[config.mk]
export PLATFORM = ihp-sg13g2
export DESIGN_NAME = gpdout_bank
export DESIGN_NICKNAME = d
export VERILOG_FILES = /design/src/rtl/gpdout_bank.sv
export SDC_FILE = /design/constraint.sdc
export NUM_CORES = 1
export LEC_CHECK = 0
export BUFFER_PORTS_ARGS = -buffer_cell sg13g2_buf_4
export CORE_ASPECT_RATIO = 1.5
export CORE_MARGIN = 22
export CORE_UTILIZATION = 40
export DETAILED_ROUTE_END_ITERATION = 7
export HOLD_SLACK_MARGIN = 0.03
export PLACE_DENSITY = 0.6
export SYNTH_ARGS = -nofsm -noshare
export SYNTH_HDL_FRONTEND = slang
export SYNTH_SLANG_ARGS = --single-unit
[constraint.sdc]
create_clock -name clk -period 10.89 [get_ports clk]
set_input_delay 2.178 -clock clk [delete_from_list [all_inputs] [get_ports clk]]
set_output_delay 2.178 -clock clk [all_outputs]
set_load 0.005 [all_outputs]
[src/rtl/gpdout_bank.sv]
// gpdout_bank: multi-channel general-purpose output bank with
// atomic SET/CLR, timed one-shot PULSE masks and 1-cycle readback.
//
// Ports:
//   clk     in  1              rising-edge clock
//   reset   in  1              asynchronous active-high reset
//   en      in  1              bus select
//   wen     in  NB             per-byte-lane write enables (bus order)
//   ren     in  1              read request
//   addr    in  CW+2           [1:0] reg (DATA/SET/CLR/PULSE), [CW+1:2] channel
//   din     in  DATA_W         write data, bus order
//   rdata   out DATA_W         read data, bus order
//   rvalid  out 1              one-cycle read strobe
//   pins    out NUM_CH*DATA_W  channel c on [c*DATA_W +: DATA_W], pin order
//   busy    out NUM_CH         channel pulse active

module gpdout_bank #(
    parameter int NUM_CH     = 4,
    parameter int DATA_W     = 32,
    parameter int SWAP_BYTES = 1,
    parameter int PULSE_LEN  = 16,
    parameter int PULSE_W    = 16,
    localparam int NB        = DATA_W / 8,
    localparam int CW        = (NUM_CH > 1) ? $clog2(NUM_CH) : 1
) (
    input  logic                     clk,
    input  logic                     reset,
    input  logic                     en,
    input  logic [NB-1:0]            wen,
    input  logic                     ren,
    input  logic [CW+1:0]            addr,
    input  logic [DATA_W-1:0]        din,
    output logic [DATA_W-1:0]        rdata,
    output logic                     rvalid,
    output logic [NUM_CH*DATA_W-1:0] pins,
    output logic [NUM_CH-1:0]        busy
);

    localparam logic [1:0] REG_DATA  = 2'd0;
    localparam logic [1:0] REG_SET   = 2'd1;
    localparam logic [1:0] REG_CLR   = 2'd2;
    localparam logic [1:0] REG_PULSE = 2'd3;

    localparam logic [PULSE_W-1:0] CNT_LOAD = PULSE_W'(PULSE_LEN);
    localparam logic [PULSE_W-1:0] CNT_ONE  = PULSE_W'(1);

    // Bus lane -> pin byte index; the map is its own inverse,
    // so the same function serves the readback direction.
    function automatic int lane_map(input int i);
        return (SWAP_BYTES != 0) ? (NB - 1 - i) : i;
    endfunction

    logic [DATA_W-1:0]  base_q [NUM_CH];
    logic [DATA_W-1:0]  base_d [NUM_CH];
    logic [DATA_W-1:0]  mask_q [NUM_CH];
    logic [DATA_W-1:0]  mask_d [NUM_CH];
    logic [PULSE_W-1:0] cnt_q  [NUM_CH];
    logic [PULSE_W-1:0] cnt_d  [NUM_CH];

    logic [DATA_W-1:0]  rdata_q;
    logic [DATA_W-1:0]  rdata_d;
    logic               rvalid_q;
    logic               rvalid_d;

    logic [CW-1:0]      ch;
    logic [1:0]         rsel;
    logic               wr_en;
    logic               rd_en;
    logic [DATA_W-1:0]  rd_word;

    assign ch    = addr[CW+1:2];
    assign rsel  = addr[1:0];
    assign wr_en = en && (|wen);
    assign rd_en = en && ren;

    // Channel state: pulse countdown plus bus writes.
    // Channel indices >= NUM_CH never match the loop, so such
    // writes fall through with no state change.
    always_comb begin
        for (int c = 0; c < NUM_CH; c++) begin
            base_d[c] = base_q[c];
            mask_d[c] = mask_q[c];
            cnt_d[c]  = cnt_q[c];

            if (cnt_q[c] != '0) begin
                cnt_d[c] = cnt_q[c] - CNT_ONE;
                if (cnt_q[c] == CNT_ONE) begin
                    mask_d[c] = '0;
                end
            end

            if (wr_en && (ch == CW'(c))) begin
                case (rsel)
                    REG_DATA: begin
                        for (int i = 0; i < NB; i++) begin
                            if (wen[i]) begin
                                base_d[c][8*lane_map(i) +: 8] =
                                    din[8*i +: 8];
                            end
                        end
                    end
                    REG_SET: begin
                        for (int i = 0; i < NB; i++) begin
                            if (wen[i]) begin
                                base_d[c][8*lane_map(i) +: 8] =
                                    base_q[c][8*lane_map(i) +: 8]
                                    | din[8*i +: 8];
                            end
                        end
                    end
                    REG_CLR: begin
                        for (int i = 0; i < NB; i++) begin
                            if (wen[i]) begin
                                base_d[c][8*lane_map(i) +: 8] =
                                    base_q[c][8*lane_map(i) +: 8]
                                    & ~din[8*i +: 8];
                            end
                        end
                    end
                    REG_PULSE: begin
                        // Whole mask is replaced: unwritten lanes clear.
                        // A reload here also overrides the countdown,
                        // giving a gap-free retrigger.
                        mask_d[c] = '0;
                        for (int i = 0; i < NB; i++) begin
                            if (wen[i]) begin
                                mask_d[c][8*lane_map(i) +: 8] =
                                    din[8*i +: 8];
                            end
                        end
                        cnt_d[c] = CNT_LOAD;
                    end
                    default: begin
                    end
                endcase
            end
        end
    end

    // Readback samples the registered state, so a same-cycle
    // write to the same channel returns the pre-write value.
    always_comb begin
        rd_word = '0;
        for (int c = 0; c < NUM_CH; c++) begin
            if (ch == CW'(c)) begin
                rd_word = (rsel == REG_PULSE) ? mask_q[c] : base_q[c];
            end
        end
    end

    always_comb begin
        rvalid_d = rd_en;
        rdata_d  = rdata_q;
        if (rd_en) begin
            for (int i = 0; i < NB; i++) begin
                rdata_d[8*i +: 8] = rd_word[8*lane_map(i) +: 8];
            end
        end
    end

    always_ff @(posedge clk or posedge reset) begin
        if (reset) begin
            for (int c = 0; c < NUM_CH; c++) begin
                base_q[c] <= '0;
                mask_q[c] <= '0;
                cnt_q[c]  <= '0;
            end
            rdata_q  <= '0;
            rvalid_q <= 1'b0;
        end else begin
            for (int c = 0; c < NUM_CH; c++) begin
                base_q[c] <= base_d[c];
                mask_q[c] <= mask_d[c];
                cnt_q[c]  <= cnt_d[c];
            end
            rdata_q  <= rdata_d;
            rvalid_q <= rvalid_d;
        end
    end

    // Outputs come straight from flops; no combinational bus path.
    for (genvar c = 0; c < NUM_CH; c++) begin : g_out
        assign pins[c*DATA_W +: DATA_W] = base_q[c] ^ mask_q[c];
        assign busy[c]                  = (cnt_q[c] != '0);
    end

    assign rdata  = rdata_q;
    assign rvalid = rvalid_q;

endmodule
==> Word-level counts from Yosys, hierarchy flattened <==
Index checks and enable logic that the tools add are counted.
{ "totals": {"reg_bits": 353, "input_bits": 44, "output_inout_bits": 165, "word_cells": 202} }
{ "op_classes": {"addsub": 4, "eq_ne": 22, "muxes": 80, "bitwise_logic": 40, "reduce_logical": 30} }
{ "ops": {"columns": ["op", "n"], "rows": [
  ["$mux 32", 24],
  ["$pmux 32 s3", 4],
  ["$mux 8", 40],
  ["$mux 16", 12],
  ["$and 8x8->8", 16],
  ["$or 8x8->8", 16],
  ["$xor 32x32->32", 4],
  ["$reduce_and 5->1", 16],
  ["$eq 16x1->1 const B", 4],
  ["$reduce_bool 16->1", 4],
  ["$sub 16x1->16 const B", 4],
  ["$not 8->8", 4],
  ["$ne 2x2->1 const B", 12],
  ["$eq 2x2->1 const B", 4],
  ["$logic_and 1x1->1", 6],
  ["$eq 2x1->1 const B", 2],
  ["$logic_not 2->1", 2],
  ["$reduce_or 4->1", 1],
  ["$reduce_bool 3->1", 1]
]} }

==> Logic depth before layout (Yosys ltp) <==
Gate-level depths: netlist of the first run.
{ "logic_depth": {"depth_word": 6, "mapped_depth": 10, "mapped_depth_nobuf": 4} }

==> Worst setup path before layout of the first run <==
No wires, ideal clock.
{ "synth_timing": {"kind": "input-to-reg", "startpoint": "input port wen[1]", "endpoint": "register mask_q[65] (netlist name)", "setup_time_ps": 117, "arrival_ps": 3069, "t_required_ps": 10773, "slack_ps": 7704, "cell_stages": 9, "n_path_buf": 5, "path_cell_list": "buf_4 -> or4_1 -> buf_2 -> buf_4 -> and3_1 -> a22oi_1 -> buf_2 -> buf_4 -> a21o_1"} }
{ "synth_lines": {"columns": ["element", "line", "text"], "rows": [
  ["start, declared", "29", "input logic [NB-1:0] wen,"],
  ["end signal, assigned by index", "173", "mask_q[c] <= mask_d[c];"],
  ["end, declared", "55", "logic [DATA_W-1:0] mask_q [NUM_CH];"]
]} }

==> Worst setup path in the final report of the first run <==
{ "layout_timing": {"startpoint": "input port addr[3]", "endpoint": "register rdata_q[29] (netlist: rdata[29])"} }
{ "layout_between": {"elab_chain_len": 5, "word_cells_on_any_way": 8, "classes_between": "3 x eq/ne; 4 x mux; 1 x reduce/logical"} }
{ "layout_rtl": {"columns": ["element", "line", "text"], "rows": [
  ["start, declared", "31", "input logic [CW+1:0] addr,"],
  ["$logic_not 2->1", "145", "if (ch == CW'(c)) begin"],
  ["$mux 32 (3 in series)", "145", null],
  ["$mux 32 *", "145", null],
  ["end signal, assigned", "176", "rdata_q <= rdata_d;"],
  ["end, declared", "60", "logic [DATA_W-1:0] rdata_q;"]
]} }
Every way passes the cells marked *; elsewhere a longest branch is shown, timed or not.
A chain may end at the register's enable or synchronous reset.

==> results of run 1 <==
-- registers in the layout, indices dropped and copies added (netlist names) --
register,cells
base_q,128
cnt_q,64
mask_q,128
rdata,32
rvalid,1
-- cells in the mapped netlist --
cell        n
and3_1      7
mux4_1     64
nand4_1    27
and2_1     40
xnor2_1     8
nor2b_1     9
dfrbpq_1  353
or2_1      28
nor4_2      6
nand2_2     1
or3_1       3
or4_1       4
a21o_1     68
or2_2       1
nor3_1     21
o21ai_1   330
a21oi_1    65
or4_2       1
buf_1     205
xor2_1    141
and4_1      8
inv_1      54
nand3_1    12
nor4_1      8
buf_4      22
buf_2      80
nand2_1   170
a22oi_1    97
buf_8      15
nand2b_1   83
nor2_1    182
nand3b_1    3
mux2_1      1
-- placed cells by master (no fill, tap or decap), drive strengths merged, types with 65 or more instances in the layout --
master | netlist | layout
a21o | 68 | 68
dfrbpq | 353 | 353
xor2 | 141 | 141
a22oi | 97 | 97
o21ai | 330 | 330
nor2 | 182 | 182
a21oi | 65 | 65
nand2b | 83 | 83
buf | 322 | 466
nand2 | 171 | 171
-- how the worst max path moves through the flow --
stage / slack [ns] / depth (start not counted) / from / end
5_1_grt: 6.54 / 11 / reset / cnt_q[0]$_DFF_PP0_
6_report: 6.56 / 10 / addr[3] / rdata[29]$_DFFE_PP0P_
4_1_cts: 6.66 / 10 / addr[3] / rdata[29]$_DFFE_PP0P_
3_3_place_gp: 6.38 / 10 / addr[3] / rdata[29]$_DFFE_PP0P_
2_1_floorplan: 2.56 / 1 / reset / base_q[0]$_DFFE_PP0P_
3_5_place_dp: 6.32 / 10 / addr[3] / rdata[29]$_DFFE_PP0P_
-- worst max-delay path, delay by kind of cell --
kind,cells,cell delay [ns]
mux,1,0.30
compound gates,2,0.14
buf+inv,6,1.76
simple gates,1,0.08
-- final cells by class --
type                    count  area share
repair buffers            408       0.112
clock inverters             1    0.000136
inverters                  54     0.00735
clock buffers              58      0.0658
multi-input cells        1388       0.383
flip-flops and latches    353       0.432
-- power groups by stage --
stage	sequential [mW]	clock [mW]	combinational, mW
detailed placement	2.30	0	0.782
finish	2.29	1.18	0.779
global route	2.32	1.23	0.854
floorplan	2.24	0	0.519
global placement	2.30	0	0.769
CTS	2.29	1.18	0.788
-- per-layer routing --
metal	track usage	up-vias	wire length, µm
Metal1	-	7770	-
Metal2	0.247	7945	45200
Metal3	0.151	559	39800
Metal4	0.00283	12	4030
Metal5	0	-	45
-- per-stage QoR --
step / total power, mW / hold WS, ns / area [µm²] / utilization / worst slack [ns]
6_report: 4.25 / 0.276 / 40000 / 0.452 / 6.56
5_1_grt: 4.40 / 0.286 / 40000 / 0.452 / 6.54
4_1_cts: 4.26 / 0.279 / 40000 / 0.452 / 6.66
3_5_place_dp: 3.08 / 0.271 / 37400 / 0.422 / 6.32
3_3_place_gp: 3.07 / 0.266 / 37400 / 0.422 / 6.38
2_1_floorplan: 2.76 / 0.256 / 35800 / - / 2.56
-- kinds of logic after synthesis --
group,Yosys count
AOI/OAI and AO/OA,560
xor gates and xnor gates,149
buffers and inverters,376
DFF,353
muxes,65
and+or+nand+nor,614
==> results.json, run 1 <==
{
  "synth_xor_area_frac": 0.0604,
  "cp_data_arrival_time_ns": 4.48,
  "dieArea_um2": 118000,
  "postRouteAntennaNets": 0,
  "worstSetupPathType": "input pin to flop",
  "dp_cells": 2203,
  "syn_inst": 2117,
  "route.vias.total": 16300,
  "worstHoldStart": "cnt_q[47]$_DFF_PP0_",
  "die_height_um": 410,
  "r2r_slack_ns": 8.83,
  "p_comb_frac": 0.183,
  "synth_comb_area_leader": "compound AO/OA/AOI/OAI gates",
  "diodes": 0,
  "wl_per_cell_um": 39.4,
  "grt_max_degree": 9,
  "fin_crit_sh": 0.397,
  "finalHoldViolCount": 0,
  "p_switching_mw": 0.946,
  "cts_max_path_buffers": 3,
  "clock_sinks": 353,
  "path_common_cell": "buf_1",
  "place.gp.congestion": 0.555,
  "r2r_cells": 7,
  "path_cells": "buf_4, buf_1, buf_1, buf_1, buf_1, buf_1, mux4_1, and2_1, a21oi_1, o21ai_1",
  "synth_top_area_cell": "dfrbpq_1",
  "p_leak_nw": 3290,
  "syn_area_per_cell_um2": 16.9,
  "synth_compound_area_frac": 0.154,
  "muxShareOfSynthArea": 0.0686,
  "drive_gt1_frac": 0.122,
  "critPathMaxStageDelay_ns": 0.38,
  "cp-start-kind": "input pin",
  "port_buffers": 208,
  "die_w_um": 288,
  "final-setup-viol-count": 0,
  "cts-root-buf": "buf_16",
  "seq_area_frac_synth": 0.483,
  "drtPass1Iterations": 5,
  "area_growth_pct": 11.8,
  "clk_pin_slew_ns": 0.03,
  "internal-power_mw": 3.30,
  "swShare": 0.222,
  "nNetsFinal": 2303,
  "crit_slowest_cell": "buf_1",
  "syn-num-nets": 2161,
  "min_period_ns": 4.33,
  "multiInputGateArea_um2": 15300,
  "ys_types": 33,
  "core_area_um2": 88500,
  "post-cts-setup-buffers": 0,
  "holdPathEnd": "cnt_q[47]$_DFF_PP0_",
  "final-seq-area_um2": 17300,
  "p_per_area_nw_per_um2": 106,
  "vdd_ir_drop_max_mv": 2.34,
  "start_util": 0.404,
  "tightest_slew_ns": 1.35,
  "wl_um": 89100,
  "synth_simple_gate_area_frac": 0.145,
  "synth_seq_cells": 353,
  "nFillCells": 5172,
  "nWellTaps": 0,
  "fmax_mhz": 231,
  "h-tree-depth": 3,
  "place_hpwl_um": 68900,
  "slew_headroom": 0.460,
  "fin_skew_ns": 0.00763,
  "antenna_found_initial": 0,
  "drv_slew": 0,
  "endpoint_kind": "flop",
  "yosysWarnings": 1,
  "netlist.area_leader.share": 0.483,
  "crit_fanout": 8,
  "cts_resized": 0,
  "tns_ns": 0,
  "timing.rr.end": "mask_q[5]$_DFF_PP0_",
  "num_rows": 96,
  "outcome": "finished, final reports clean",
  "power_frac_clock": 0.278,
  "grt_pass1_vias": 16200,
  "rsz0062_at_grt": "false",
  "drv_fanout": 0,
  "hold_depth": 1,
  "viasPerCell": 7.20,
  "synth_area_um2": 35800,
  "required_ns": 11.04,
  "cts_hold_buf": 0,
  "cts-buffers-inserted": 54,
  "cts_tree": "built",
  "drc_errors": 0,
  "r2r-start": "cnt_q[6]$_DFF_PP0_",
  "hold_path_class": "flop to flop",
  "netlist_top_cells_area": "dfrbpq_1, o21ai_1, mux4_1, xor2_1, buf_1",
  "max_cap_viol_count": 0,
  "seqPwrFrac": 0.539,
  "gr-usage-all-layers": 0.0975,
  "io_pins": 209,
  "grt_pass1_wl_um": 131000,
  "instances_no_fill": 2262,
  "drt-initial-drc-count": 1210,
  "clk_latency_ns": 0.28,
  "gr-total-overflow": 0
}
Power figures use the tool's default switching activity.
==> run 2: changes to the inputs <==
==> constraint.sdc (replaced) <==
create_clock -name clk -period 4.3 [get_ports clk]
set_input_delay 0.86 -clock clk [delete_from_list [all_inputs] [get_ports clk]]
set_output_delay 0.86 -clock clk [all_outputs]
set_load 0.005 [all_outputs]
==> results.json, run 2 (synthesis results as in run 1) <==
{
  "viasPerCell": 7.08,
  "fin_skew_ns": 0.00730,
  "endpoint_kind": "flop",
  "layout_common_cells": "dfrbpq_1, o21ai_1, buf_4",
  "drv_fanout": 0,
  "post-cts-setup-buffers": 0,
  "cts_tree": "built",
  "crit_slowest_cell": "nand4_1",
  "wl_per_cell_um": 37.9,
  "start_util": 0.404,
  "dieArea_um2": 118000,
  "slew_headroom": 0.680,
  "fin_crit_sh": 0.624,
  "drtPass1Iterations": 5,
  "path_cells": "buf_4, buf_1, nand2_1, buf_1, buf_1, buf_1, nand4_1, o21ai_1, nand2_1",
  "critPathMaxStageDelay_ns": 0.55,
  "drv_slew": 0,
  "cp-start-kind": "input pin",
  "clock_sinks": 353,
  "instances_no_fill": 2272,
  "cp_num_buf_inv": 5,
  "worstSetupPathType": "input pin to flop",
  "die_height_um": 410,
  "tightest_slew_ns": 0.803,
  "cts-buffers-inserted": 54,
  "num_rows": 96,
  "place.gp.congestion": 0.553,
  "dp_cells": 2213,
  "drt-initial-drc-count": 1074,
  "hold_depth": 1,
  "p_per_area_nw_per_um2": 268,
  "r2r-start": "cnt_q[6]$_DFF_PP0_",
  "wl_um": 86200,
  "grt_max_degree": 9,
  "port_buffers": 208,
  "min_period_ns": 2.68,
  "setup.worst_path.start": "addr[0]",
  "gr-usage-all-layers": 0.0944,
  "gr-total-overflow": 0,
  "stdcell_area_um2": 40100,
  "final-setup-viol-count": 0,
  "timing.rr.end": "mask_q[2]$_DFF_PP0_",
  "hold_path_class": "flop to flop",
  "place_hpwl_um": 67200,
  "rsz0062_at_grt": "false",
  "crit_fanout": 8,
  "finalHoldViolCount": 0,
  "postRouteAntennaNets": 0,
  "path_depth": 9,
  "outcome": "finished, final reports clean",
  "nNetsFinal": 2313,
  "final_common_cell": "dfrbpq_1",
  "route.vias.total": 16100,
  "drc_errors": 0,
  "worst_slack_ns": 1.62,
  "cp_data_arrival_time_ns": 2.85,
  "io_pins": 209,
  "h-tree-depth": 3,
  "vdd_ir_drop_max_mv": 3.06,
  "core_area_um2": 88500,
  "dpl_cell_area_um2": 37500,
  "critPathCapture": "base_q[41]$_DFFE_PP0P_",
  "clk_latency_ns": 0.29,
  "diodes": 0,
  "tns_ns": 0,
  "clk_pin_slew_ns": 0.03,
  "largest_registers": "base_q x128, mask_q x128, cnt_q x64",
  "fmax_mhz": 373,
  "max_cap_viol_count": 0,
  "die_w_um": 288,
  "required_ns": 4.46,
  "path_common_cell": "buf_1",
  "nFillCells": 5192,
  "grt_pass1_vias": 16200,
  "final-seq-area_um2": 17300,
  "cts_resized": 0,
  "drive_gt1_frac": 0.123,
  "place_ws_ns": 1.39,
  "r2r_slack_ns": 2.35,
  "r2r_cells": 6,
  "cts_max_path_buffers": 3,
  "multiInputGateArea_um2": 15300,
  "cts_hold_buf": 0,
  "grt_pass1_wl_um": 128000,
  "p_leak_nw": 3280,
  "cp_top_family": "simple AND/OR/NAND/NOR gates",
  "area_growth_pct": 12.0,
  "antenna_found_initial": 0,
  "cts-root-buf": "buf_16",
  "nWellTaps": 0
}
==> run 2: changes by cell type in the layout (fill, tap and decap cells not counted) <==
cell,before,now
buf_1,200,207
buf_2,0,3
inv_1,55,54
inv_2,0,1
==> run 2: stage by stage <==
step / hold slack [ns] / total power, mW / util
floorplan: 0.256 / 6.93 / -
global placement: 0.268 / 7.72 / 0.423
detailed placement: 0.272 / 7.78 / 0.423
CTS: 0.279 / 10.8 / 0.453
global route: 0.297 / 11.1 / 0.453
finish: 0.276 / 10.7 / 0.453
==> run 2: worst min-delay path by stage <==
stage	from	end
after floorplan	cnt_q[15]$_DFF_PP0_	cnt_q[15]$_DFF_PP0_
after global placement	cnt_q[15]$_DFF_PP0_	cnt_q[15]$_DFF_PP0_
after detailed placement	cnt_q[47]$_DFF_PP0_	cnt_q[47]$_DFF_PP0_
after CTS	cnt_q[47]$_DFF_PP0_	cnt_q[47]$_DFF_PP0_
after global routing	cnt_q[47]$_DFF_PP0_	cnt_q[47]$_DFF_PP0_
final	cnt_q[47]$_DFF_PP0_	cnt_q[47]$_DFF_PP0_
==> run 2: per-layer routing <==
metal	wire, µm	vias to the layer above	track usage
Metal2	44400	7736	0.240
Metal3	37800	559	0.144
Metal5	60	-	0
Metal1	-	7776	-
Metal4	3950	13	0.00437
==> run 2: layout make-up <==
cell class                 count  share of cell area
timing repair buffer         418               0.113
sequential                   353               0.431
clock inverter                 1            0.000136
multi-input combinational   1388               0.382
inverter                      54             0.00738
clock buffer                  58              0.0656
==> run 2: power by group <==
group | switching, mW | total [mW] | internal (mW)
sequential | 0.464 | 5.78 | 5.32
clock | 1.03 | 3.00 | 1.96
combinational | 0.871 | 1.96 | 1.09
